### config.mk
export PLATFORM = ihp-sg13g2
export DESIGN_NAME = stream_rr_arbiter
export DESIGN_NICKNAME = d
export VERILOG_FILES = /design/src/rtl/stream_rr_arbiter.sv
export SDC_FILE = /design/constraint.sdc
export NUM_CORES = 1
export LEC_CHECK = 0
export ABC_AREA = 1
export BUFFER_PORTS_ARGS = -buffer_cell sg13g2_buf_2
export CAP_MARGIN = 20
export CORE_MARGIN = 20
export CORE_UTILIZATION = 50
export DETAILED_ROUTE_END_ITERATION = 12
export GPL_TIMING_DRIVEN = 0
export PLACE_DENSITY = 0.8
export SLEW_MARGIN = 10
export SYNTH_ARGS = -nofsm -noshare
export SYNTH_HDL_FRONTEND = slang
export SYNTH_SLANG_ARGS = --single-unit
export TNS_END_PERCENT = 100
### constraint.sdc
create_clock -name i_clk -period 3.7 [get_ports i_clk]
set_input_delay 0.185 -clock i_clk [delete_from_list [all_inputs] [get_ports i_clk]]
set_output_delay 0.185 -clock i_clk [all_outputs]
set_load 0.05 [all_outputs]
### src/rtl/stream_rr_arbiter.sv
// Packet-level round-robin arbiter feeding one registered valid/ready stage.
// Each output beat is tagged with the index of the input it came from.
module stream_rr_arbiter #(
    parameter int NUM_IN = 4,
    parameter int WIDTH  = 8,
    parameter int SRC_W  = $clog2(NUM_IN)
) (
    input  logic                    i_clk,
    input  logic                    i_reset,
    input  logic [NUM_IN*WIDTH-1:0] i_data,
    input  logic [NUM_IN-1:0]       i_vld,
    input  logic [NUM_IN-1:0]       i_last,
    output logic [NUM_IN-1:0]       o_rdy,
    output logic [WIDTH-1:0]        o_data,
    output logic                    o_last,
    output logic [SRC_W-1:0]        o_src,
    output logic                    o_vld,
    input  logic                    i_rdy
);

    typedef enum logic {
        IDLE,
        LOCKED
    } state_t;

    state_t           state_q, state_d;
    logic [SRC_W-1:0] grant_q, grant_d;
    logic [SRC_W-1:0] ptr_q, ptr_d;

    logic [WIDTH-1:0] data_q, data_d;
    logic             last_q, last_d;
    logic [SRC_W-1:0] src_q, src_d;
    logic             vld_q, vld_d;

    logic [SRC_W:0]   pick;
    logic [SRC_W-1:0] sel;
    logic             sel_en;
    logic             can_accept;
    logic             grant_ok;
    logic             accept;
    logic             sel_last;
    logic [WIDTH-1:0] sel_data;

    // Search starts just after ptr and wraps at NUM_IN, not at 2**SRC_W.
    // Iterating far-to-near lets the nearest requester overwrite the result.
    function automatic logic [SRC_W:0] rr_pick(
        input logic [NUM_IN-1:0] req,
        input logic [SRC_W-1:0]  ptr
    );
        logic [SRC_W:0] res;
        int             idx;
        res = '0;
        for (int off = NUM_IN; off >= 1; off--) begin
            idx = (int'(ptr) + off) % NUM_IN;
            if (req[idx]) begin
                res = {1'b1, SRC_W'(idx)};
            end
        end
        return res;
    endfunction

    assign can_accept = !vld_q || i_rdy;

    always_comb begin
        pick   = rr_pick(i_vld, ptr_q);
        sel    = pick[SRC_W-1:0];
        sel_en = pick[SRC_W];
        if (state_q == LOCKED) begin
            sel    = grant_q;
            sel_en = 1'b1;
        end
    end

    assign grant_ok = sel_en && can_accept && !i_reset;
    assign accept   = grant_ok && i_vld[sel];
    assign sel_last = i_last[sel];
    assign sel_data = i_data[int'(sel)*WIDTH +: WIDTH];

    // State register
    always_ff @(posedge i_clk) begin
        if (i_reset) begin
            state_q <= IDLE;
            grant_q <= '0;
            ptr_q   <= SRC_W'(NUM_IN - 1);
        end else begin
            state_q <= state_d;
            grant_q <= grant_d;
            ptr_q   <= ptr_d;
        end
    end

    // Next-state logic
    always_comb begin
        state_d = state_q;
        grant_d = grant_q;
        ptr_d   = ptr_q;
        if (accept) begin
            if (sel_last) begin
                state_d = IDLE;
                ptr_d   = sel;
            end else begin
                state_d = LOCKED;
                grant_d = sel;
            end
        end
    end

    // Output logic: ready goes only to the selected input
    always_comb begin
        o_rdy = '0;
        for (int k = 0; k < NUM_IN; k++) begin
            o_rdy[k] = grant_ok && (sel == SRC_W'(k));
        end
    end

    always_comb begin
        data_d = data_q;
        last_d = last_q;
        src_d  = src_q;
        vld_d  = vld_q;
        if (accept) begin
            data_d = sel_data;
            last_d = sel_last;
            src_d  = sel;
            vld_d  = 1'b1;
        end else if (i_rdy) begin
            vld_d  = 1'b0;
        end
    end

    always_ff @(posedge i_clk) begin
        if (i_reset) begin
            data_q <= '0;
            last_q <= 1'b0;
            src_q  <= '0;
            vld_q  <= 1'b0;
        end else begin
            data_q <= data_d;
            last_q <= last_d;
            src_q  <= src_d;
            vld_q  <= vld_d;
        end
    end

    assign o_data = data_q;
    assign o_last = last_q;
    assign o_src  = src_q;
    assign o_vld  = vld_q;

endmodule

==> results of run 1 <==
==> registers in the layout (all words and copies together), names as in the netlist <==
register / count
o_data: 8
grant_q: 2
ptr_q: 2
o_last: 1
o_vld: 1
state_q: 1
o_src: 2
==> cells in the final DEF (no fill, tap or decap) <==
cell,count
nor2_1,18
buf_2,59
nor2b_1,5
nor3_1,2
a21oi_2,6
a21oi_1,8
buf_4,7
nand4_1,5
and3_1,1
nand2b_2,1
xor2_1,1
o21ai_1,24
nor2_2,4
dfrbpq_1,17
nand2b_1,2
buf_8,2
nor2b_2,3
nand2_2,19
inv_1,31
buf_1,5
inv_8,1
nand3_1,15
xnor2_1,1
nand2_1,43
tiehi,17
==> logic make-up after synthesis <==
kind of cell | after synthesis | share of synthesized area [%]
XOR/XNOR | 2 | 1.14
AND/OR/NAND/NOR | 118 | 40.6
flip-flops | 17 | 32.8
other | 1 | 0.286
buffers and inverters | 35 | 10.4
AO/OA/AOI/OAI | 38 | 14.9
==> per-layer routing <==
metal | track usage (%) | routed length (microns) | vias to the layer above | share of wire [%]
Metal1 | - | - | 835 | -
Metal5 | 0 | 0 | - | 0
Metal2 | 16.9 | 3040 | 615 | 54
Metal3 | 10.6 | 2470 | 17 | 44
Metal4 | 0 | 87 | 0 | 1.6
==> final timing paths <==
path	start	endpoint	slack [ns]	cells past startpoint
worst max-delay path	ptr_q[1]	o_last	1.72	15
worst min register to register	o_data[7]	o_data[7]	0.30	2
worst max register to register	ptr_q[1]	o_last	1.72	15
worst min-delay path	i_reset	state_q	0.14	2
==> worst max-delay path, delay by kind of cell (launching register included) <==
family          cells  cell delay [ns]
compound gates      1             0.06
xor+xnor            1             0.19
buf+inv             3             0.41
flops               1             0.25
simple gates       10             0.95
==> final cells by class <==
type	count	area (sq um)	area share (%)
plain buffers	6	92.5	2.80
clock buffers	5	72.6	2.20
clock inverters	3	16.3	0.495
inverters	29	171	5.17
multi-input cells	158	1440	43.5
flip-flops and latches	17	833	25.2
tie cells	17	123	3.74
repair buffers	62	555	16.8
==> metrics by stage <==
stage,instances,instance area (sq um)
finish,297,3300
floorplan,227,2660
detailed placement,289,3210
CTS,297,3300
global route,297,3300
global placement,285,3180
==> flow_metrics.py, run 1 <==
metrics = {
    "critical_path": {
        "slowest_delay_ns": 0.27,
        "start_kind": "flop",
        "path_class": "flop to flop",
        "crit_fanout": 8,
        "cp_slowest_cell": "nand3_1",
        "cp-end-kind": "flop",
        "cp.required_ns": 3.75,
        "cp_data_arrival_time_ns": 2.03,
        "path_cells": "xnor2_1 -> nor2_1 -> nor2_2 -> nand3_1 -> nand3_1 -> buf_4 -> nand3_1 -> nor2b_2 -> nor2_2 -> nand2_2 -> nand2_2 -> buf_8 -> buf_1 -> nand2_2 -> a21oi_1",
    },
    "floorplanning": {
        "core_sq_um": 4830,
        "num_tap_cells": 0,
        "dieArea_sq_um": 12400,
        "die_height_microns": 111,
        "pin_count": 59,
        "rows": 18,
        "start_util_pct": 52.6,
        "die_w_microns": 111,
    },
    "place": {
        "port_buffers": 58,
        "place_hpwl_microns": 4780,
        "gp_congestion": 0.569,
        "dp_slack_ns": 1.72,
    },
    "synthesis": {
        "synth-seq-area-share_pct": 32.8,
        "ys.flop_type": "dfrbpq_1",
        "synthTopCellsByArea": "dfrbpq_1 (33%), nand2_1 (12%), o21ai_1 (8.6%), nand2_2 (8.1%), inv_1 (6.0%)",
        "synth_top_area_share_pct": 32.8,
        "syn_inst": 211,
        "synth_most_common_cell": "nand2_1",
        "yosysWarningCount": 1,
        "synth_area_per_cell_sq_um": 12.0,
        "synth-seq-cells": 17,
        "syn_area_sq_um": 2540,
        "synth.distinct_cells": 25,
        "synth_top_area_cell": "dfrbpq_1",
        "synthTopCellsByCount": "nand2_1 (43), inv_1 (28), o21ai_1 (24), nand2_2 (19), nor2_1 (18)",
    },
    "timing": {
        "fin_skew_ns": 0.00395,
        "drv_fanout": 0,
        "worst_slack_ns": 1.72,
        "grt_setup_unrepaired": "no",
        "tightest_slew_ns": 0.317,
        "slew_headroom_pct": 87.4,
        "max_freq_ghz": 0.505,
        "slew_viol_final": 0,
        "final.setup.tns_ns": 0,
        "hold_viol_final": 0,
        "setup_viol": 0,
        "finalHoldWorstSlack_ns": 0.145,
        "fin_crit_sh_pct": 53.5,
        "fin_crit_ns": 1.98,
    },
    "clocking": {
        "numCtsBuffers": 5,
        "ctsResizeCount": 0,
        "holdBufCountCts": 0,
        "htree_num_levels": 2,
        "clock_latency_ns": 0.18,
        "cts_root_buf": "buf_4",
        "clockBufferDepth": 2,
        "cts.clk_slew.worst_paths_ns": 0.04,
        "clkSinkCount": 17,
        "cts_tree": "done",
        "postCtsSetupBuffers": 0,
    },
    "cells_and_area": {
        "nets": 339,
        "diodes": 0,
        "drive_above_1_share_pct": 34.3,
        "postLayoutCoreUtil_pct": 68.3,
        "n_fill_cell": 275,
        "syn_to_final_growth_pct": 29.9,
    },
    "detailed_routing": {
        "post_drt_wl_per_cell_microns": 18.8,
        "drtIter0Drc": 82,
        "ant_nets": 0,
        "drt-pass1-iter-count": 4,
        "drt-total-wl_microns": 5600,
        "dr_total_vias": 1467,
        "via_per_inst": 4.94,
        "drc": 0,
    },
    "grt": {
        "grt_pass1_wl_microns": 9240,
        "first_global_vias": 1488,
        "grt_max_degree": 9,
        "grt_overflow_total": 0,
        "antenna_found_initial": 0,
        "track_usage_pct": 6.68,
    },
    "hold_path": {
        "min_path_type": "input port to flop",
    },
    "status": {
        "status": "finished clean",
    },
    "run": {
        "max-cap-violations": 0,
    },
}
Power of run 1 is left out: the tool's default activity adds up to more than one toggle a clock period on the data nets, which glitch-free logic cannot reach.
==> run 2: changes to the inputs <==
CORE_UTILIZATION = 46   (was 50)
PLACE_DENSITY = 0.77   (was 0.8)
clock period = 1.7 ns   (was 3.7 ns; I/O delays follow)
==> flow_metrics.py, run 2 (synthesis gave the netlist of run 1 again) <==
metrics = {
    "status": {
        "status": "finished, violations left",
        "violations": "negative setup slack",
    },
    "timing": {
        "fin_crit_ns": 1.78,
        "slew_headroom_pct": 91.4,
        "fin_crit_sh_pct": 104,
        "tightest_slew_ns": 0.215,
        "hold_viol_final": 0,
        "max_freq_ghz": 0.563,
        "worst_slack_ns": -0.0751,
        "setup_viol": 1,
        "slew_viol_final": 0,
        "grt_setup_unrepaired": "yes",
        "drv_fanout": 0,
        "fin_skew_ns": 0.00891,
    },
    "critical_path": {
        "cp.required_ns": 1.77,
        "path_cells": "buf_8 -> xnor2_1 -> nand2_2 -> nand2_2 -> nand2_2 -> nand2_2 -> nand2_2 -> nand3_1 -> buf_4 -> nand2_2 -> buf_2 -> nand3_1 -> nand2_1 -> nor2_2 -> nand3_1 -> nand2_1 -> nand2_1 -> nor2b_1",
        "path_class": "flop to flop",
        "reg2reg_depth": 18,
        "start_kind": "flop",
        "crit_top_cell": "nand2_2",
        "worstSetupPathDepth": 18,
        "crit_fanout": 8,
        "worst-path-buf-inv": 3,
        "cp_data_arrival_time_ns": 1.84,
        "cp-end-kind": "flop",
        "slowest_delay_ns": 0.19,
        "critical_path.top_delay_family": "simple AND/OR/NAND/NOR gates",
        "startpoint": "ptr_q[0]",
        "cp_slowest_cell": "dfrbpq_2",
        "rr_startpoint": "ptr_q[0]",
    },
    "detailed_routing": {
        "via_per_inst": 4.99,
        "dr_total_vias": 1618,
        "dr_wl_metal4_microns": 176,
        "wl_metal3_microns": 2710,
        "ant_nets": 0,
        "post_drt_wl_per_cell_microns": 20.8,
        "drt-total-wl_microns": 6730,
        "drt-pass1-iter-count": 4,
        "wl_metal2_microns": 3850,
        "drtIter0Drc": 70,
        "drc": 0,
    },
    "grt": {
        "grt_pass1_wl_microns": 9060,
        "antenna_found_initial": 0,
        "grt_overflow_total": 0,
        "grt_max_degree": 9,
        "first_global_vias": 1503,
        "track_usage_pct": 6.33,
    },
    "cells_and_area": {
        "layout_commonest_cell": "buf_2",
        "diodes": 0,
        "syn_to_final_growth_pct": 48.2,
        "largest_reg_flops": 8,
        "layout_common_cells": "buf_2 (60), nand2_1 (34), nand2_2 (28)",
        "nets": 366,
        "design_area_sq_um": 3760,
        "stdcell_count": 324,
        "drive_above_1_share_pct": 43.2,
    },
    "floorplanning": {
        "rows": 18,
        "dieArea_sq_um": 13100,
        "num_tap_cells": 0,
        "core_sq_um": 5030,
        "pin_count": 59,
        "start_util_pct": 50.5,
        "die_height_microns": 114,
        "die_w_microns": 114,
    },
    "place": {
        "port_buffers": 58,
        "placed_cells": 289,
        "placed_cell_area_sq_um": 3210,
        "place_hpwl_microns": 4840,
        "gp_congestion": 0.552,
    },
    "clocking": {
        "cts_tree": "done",
        "clkSinkCount": 17,
        "cts.clk_slew.worst_paths_ns": 0.04,
        "clockBufferDepth": 2,
        "clock_latency_ns": 0.19,
        "numCtsBuffers": 5,
        "cts_root_buf": "buf_4",
        "htree_num_levels": 2,
    },
    "hold_path": {
        "hp-start": "i_reset",
        "min_path_type": "input port to flop",
        "holdPathStages": 2,
    },
    "run": {
        "max-cap-violations": 0,
    },
}
-- run 2: routing by layer --
metal	up-vias	global-route usage, %	part of all wire, %
Metal3	31	10.2	40
Metal2	696	15.8	57
Metal5	-	0	0
Metal1	891	-	-
Metal4	0	0	2.6
-- run 2: final timing paths --
path	endpoint	slack, ns
worst max register to register	grant_q[0]	-0.08
worst min register to register	o_data[5]	0.30
worst max-delay path	grant_q[0]	-0.08
worst min-delay path	state_q	0.05
-- run 2: area by class of cell --
class	count	area [sq um]
clock buffer	5	72.6
clock inverter	3	16.3
inverter	29	180
timing repair buffer	89	914
sequential	17	835
fill	243	1260
multi-input combinational	158	1520
tie	17	123
buffer	6	102
-- run 2: stage by stage --
step	hold WS, ns	TNS, ns	util, %	setup slack, ns
floorplan	0.138	0	-	0.189
global placement	0.238	-0.330	63.3	-0.0398
detailed placement	0.241	-2.58	63.9	-0.269
CTS	0.0429	-0.0337	67.3	-0.0175
global route	0.0572	-2.32	74.9	-0.225
finish	0.0544	-0.0751	74.9	-0.0751
-- run 2: worst reg2reg max path: cells and delay by family, from the launching register on --
family                    cells  stage delay [ns]
xor gates and xnor gates      1             0.16
buffers and inverters         3             0.31
and+or+nand+nor              14             1.03
DFF                           1             0.19
-- run 2: what timing repair did --
action,in CTS,in global routing
resized for setup,10,42
endpoints found under the setup margin,16,21
pin swaps,3,22
setup buffers,7,20
hold buffers,0,0
Power of run 2 is left out for the same reason.
==> run 3: changes to the inputs <==
ABC_AREA = not set   (was 1)
CAP_MARGIN = not set   (was 20)
CORE_UTILIZATION = 45   (was 46)
==> flow_metrics.py, run 3 <==
metrics = {
    "timing": {
        "setup_viol": 0,
        "fin_crit_sh_pct": 93.6,
        "tightest_slew_ns": 0.221,
        "grt_setup_unrepaired": "yes",
        "fin_skew_ns": 0.00422,
        "hold_viol_final": 0,
        "max_freq_ghz": 0.628,
        "slew_headroom_pct": 91.2,
        "finalHoldWorstSlack_ns": 0.0571,
        "drv_fanout": 0,
        "slew_viol_final": 0,
        "fin_crit_ns": 1.59,
    },
    "critical_path": {
        "critical_path.top_delay_family": "buffers and inverters",
        "path_cells": "inv_1 -> a22oi_1 -> mux2_1 -> a22oi_1 -> buf_8 -> buf_2 -> buf_4 -> nand2_1 -> nor2_1 -> buf_8",
        "worst-path-buf-inv": 5,
        "slowest_delay_ns": 0.19,
        "rrSetupSlack_ns": 0.11,
        "cp.required_ns": 1.62,
        "start_kind": "flop",
        "reg2reg_depth": 11,
        "crit_fanout": 8,
        "path_class": "flop to primary output",
        "r2r_end": "o_data[5]",
        "cp_slowest_cell": "dfrbpq_1",
        "cp_data_arrival_time_ns": 1.51,
        "rr_startpoint": "ptr_q[0]",
        "cp-end-kind": "primary output",
    },
    "detailed_routing": {
        "dr_total_vias": 1307,
        "drc": 0,
        "drt-pass1-iter-count": 4,
        "drtIter0Drc": 97,
        "ant_nets": 0,
        "post_drt_wl_per_cell_microns": 28.0,
        "via_per_inst": 5.91,
        "drt-total-wl_microns": 6200,
    },
    "grt": {
        "grt_pass1_wl_microns": 9360,
        "grt_overflow_total": 0,
        "grt_max_degree": 9,
        "track_usage_pct": 7.18,
        "antenna_found_initial": 0,
        "first_global_vias": 1311,
    },
    "synthesis": {
        "syn_inst": 131,
        "synth_top_area_cell": "dfrbpq_1",
        "synthTopCellsByArea": "dfrbpq_1 (36%), mux4_1 (18%), a21oi_1 (4.8%), mux2_1 (4.8%), o21ai_1 (4.4%)",
        "synth_area_per_cell_sq_um": 17.5,
        "synth-seq-cells": 17,
        "ys.flop_type": "dfrbpq_1",
        "synthTopCellsByCount": "dfrbpq_1 (17), a21oi_1 (12), mux4_1 (11), o21ai_1 (11), nand3_1 (10)",
        "synth-seq-area-share_pct": 36.4,
        "yosysWarningCount": 1,
        "syn_area_sq_um": 2290,
        "synth.distinct_cells": 30,
        "synth_most_common_cell": "dfrbpq_1",
        "synth_top_area_share_pct": 36.4,
    },
    "cells_and_area": {
        "largest_reg_flops": 8,
        "nets": 263,
        "syn_to_final_growth_pct": 35.6,
        "design_area_sq_um": 3100,
        "layout_common_cells": "buf_2 (59), dfrbpq_1 (17), tiehi (17)",
        "diodes": 0,
        "n_fill_cell": 266,
        "regArea_sq_um": 833,
        "stdcell_count": 221,
        "multi_input_area_sq_um": 1240,
        "layout_commonest_cell": "buf_2",
        "drive_above_1_share_pct": 35.3,
    },
    "clocking": {
        "clockBufferDepth": 2,
        "cts_root_buf": "buf_4",
        "clock_latency_ns": 0.19,
        "cts_tree": "done",
        "numCtsBuffers": 5,
        "htree_num_levels": 2,
        "clkSinkCount": 17,
        "cts.clk_slew.worst_paths_ns": 0.04,
    },
    "hold_path": {
        "holdPathStages": 2,
        "hp-start": "i_reset",
        "min_path_type": "input port to flop",
        "holdPathEnd": "state_q",
    },
    "floorplanning": {
        "core_sq_um": 4830,
        "num_tap_cells": 0,
        "rows": 18,
        "dieArea_sq_um": 12400,
        "start_util_pct": 47.3,
        "die_height_microns": 111,
        "pin_count": 59,
        "die_w_microns": 111,
    },
    "place": {
        "port_buffers": 55,
        "placed_cells": 212,
        "gp_congestion": 0.557,
        "placed_cell_area_sq_um": 2970,
        "place_hpwl_microns": 5210,
    },
    "pwr": {
        "vdd_drop_max_mv": 4.98,
        "p_leak_nw": 126,
        "power_density_nw_per_um2": 481,
    },
    "status": {
        "status": "finished clean",
    },
    "run": {
        "max-cap-violations": 0,
    },
}
-- run 3: cell types whose count changed after synthesis, sizes merged, moves of 3 or more --
cell	change
a22oi	+3
buf	+5
inv	-21
mux2	+6
mux4	+11
nand2	-55
nand3	-5
nand4	-5
nor2	-15
nor3	+4
o21ai	-13
-- run 3: worst max path at each step --
stage | from | slack (ns) | end | cells after the start
global route | ptr_q[0] | -0.03 | o_rdy[3] | 10
detailed placement | i_vld[1] | -0.24 | o_data[5] | 12
CTS | ptr_q[0] | -0.004 | o_data[5] | 10
floorplan | ptr_q[0] | 0.39 | o_rdy[0] | 7
global placement | ptr_q[0] | 0.28 | ptr_q[1] | 7
finish | ptr_q[0] | 0.11 | o_rdy[1] | 10
-- run 3: cells by family (layout without fill, tap and decap cells) --
family | Yosys count | after routing | synth area share [%]
simple gates | 48 | 48 | 18.8
compound gates | 29 | 29 | 12.4
buf+inv | 19 | 93 | 8.97
mux | 17 | 17 | 23.1
flops | 17 | 17 | 36.4
other cells | 1 | 17 | 0.317
-- run 3: where the power goes --
group	total [mW]	internal (mW)	switching [mW]
Sequential	0.641	0.618	0.0238
Combinational	0.632	0.315	0.317
Clock	0.216	0.113	0.103
Total	1.49	1.05	0.444
-- run 3: cell type report --
| type | count | share of cell area [%] |
|---|---|---|
| timing repair buffer | 66 | 19.6 |
| inverter | 8 | 1.46 |
| multi-input combinational | 94 | 40.0 |
| buffer | 11 | 5.15 |
| clock inverter | 3 | 0.527 |
| clock buffer | 5 | 2.34 |
| sequential | 17 | 26.9 |
| tie | 17 | 3.98 |
-- run 3: through the flow --
step	setup TNS, ns	util (%)	total power, mW	worst slack [ns]
2_1_floorplan	0	-	1.10	0.393
3_3_place_gp	0	60.0	1.23	0.281
3_5_place_dp	-1.76	61.5	1.26	-0.242
4_1_cts	-0.00407	63.4	1.48	-0.00407
5_1_grt	-0.0487	64.1	1.55	-0.0295
6_report	0	64.1	1.49	0.108
-- run 3: worst register-to-register path: cells and delay by family (launching register included) --
| kind | cells | stage delay [ns] |
|---|---|---|
| AND/OR/NAND/NOR | 3 | 0.28 |
| buffers and inverters | 5 | 0.59 |
| AO/OA/AOI/OAI | 2 | 0.20 |
| multiplexers | 1 | 0.18 |
| flip-flops | 1 | 0.20 |
-- run 3: timing repair --
action,CTS,global route
setup buffers,0,1
setup endpoints to repair,9,12
gates resized for setup,2,5
hold buffers,0,0
pin swaps,0,1
-- run 3: metal layers --
layer	wire length, microns	vias to the layer above	track usage [%]
Metal5	0	-	0
Metal4	425	0	0
Metal3	2310	65	9.64
Metal2	3460	582	20.6
Metal1	-	660	-
Note: power is estimated with default switching activity, not from simulation.
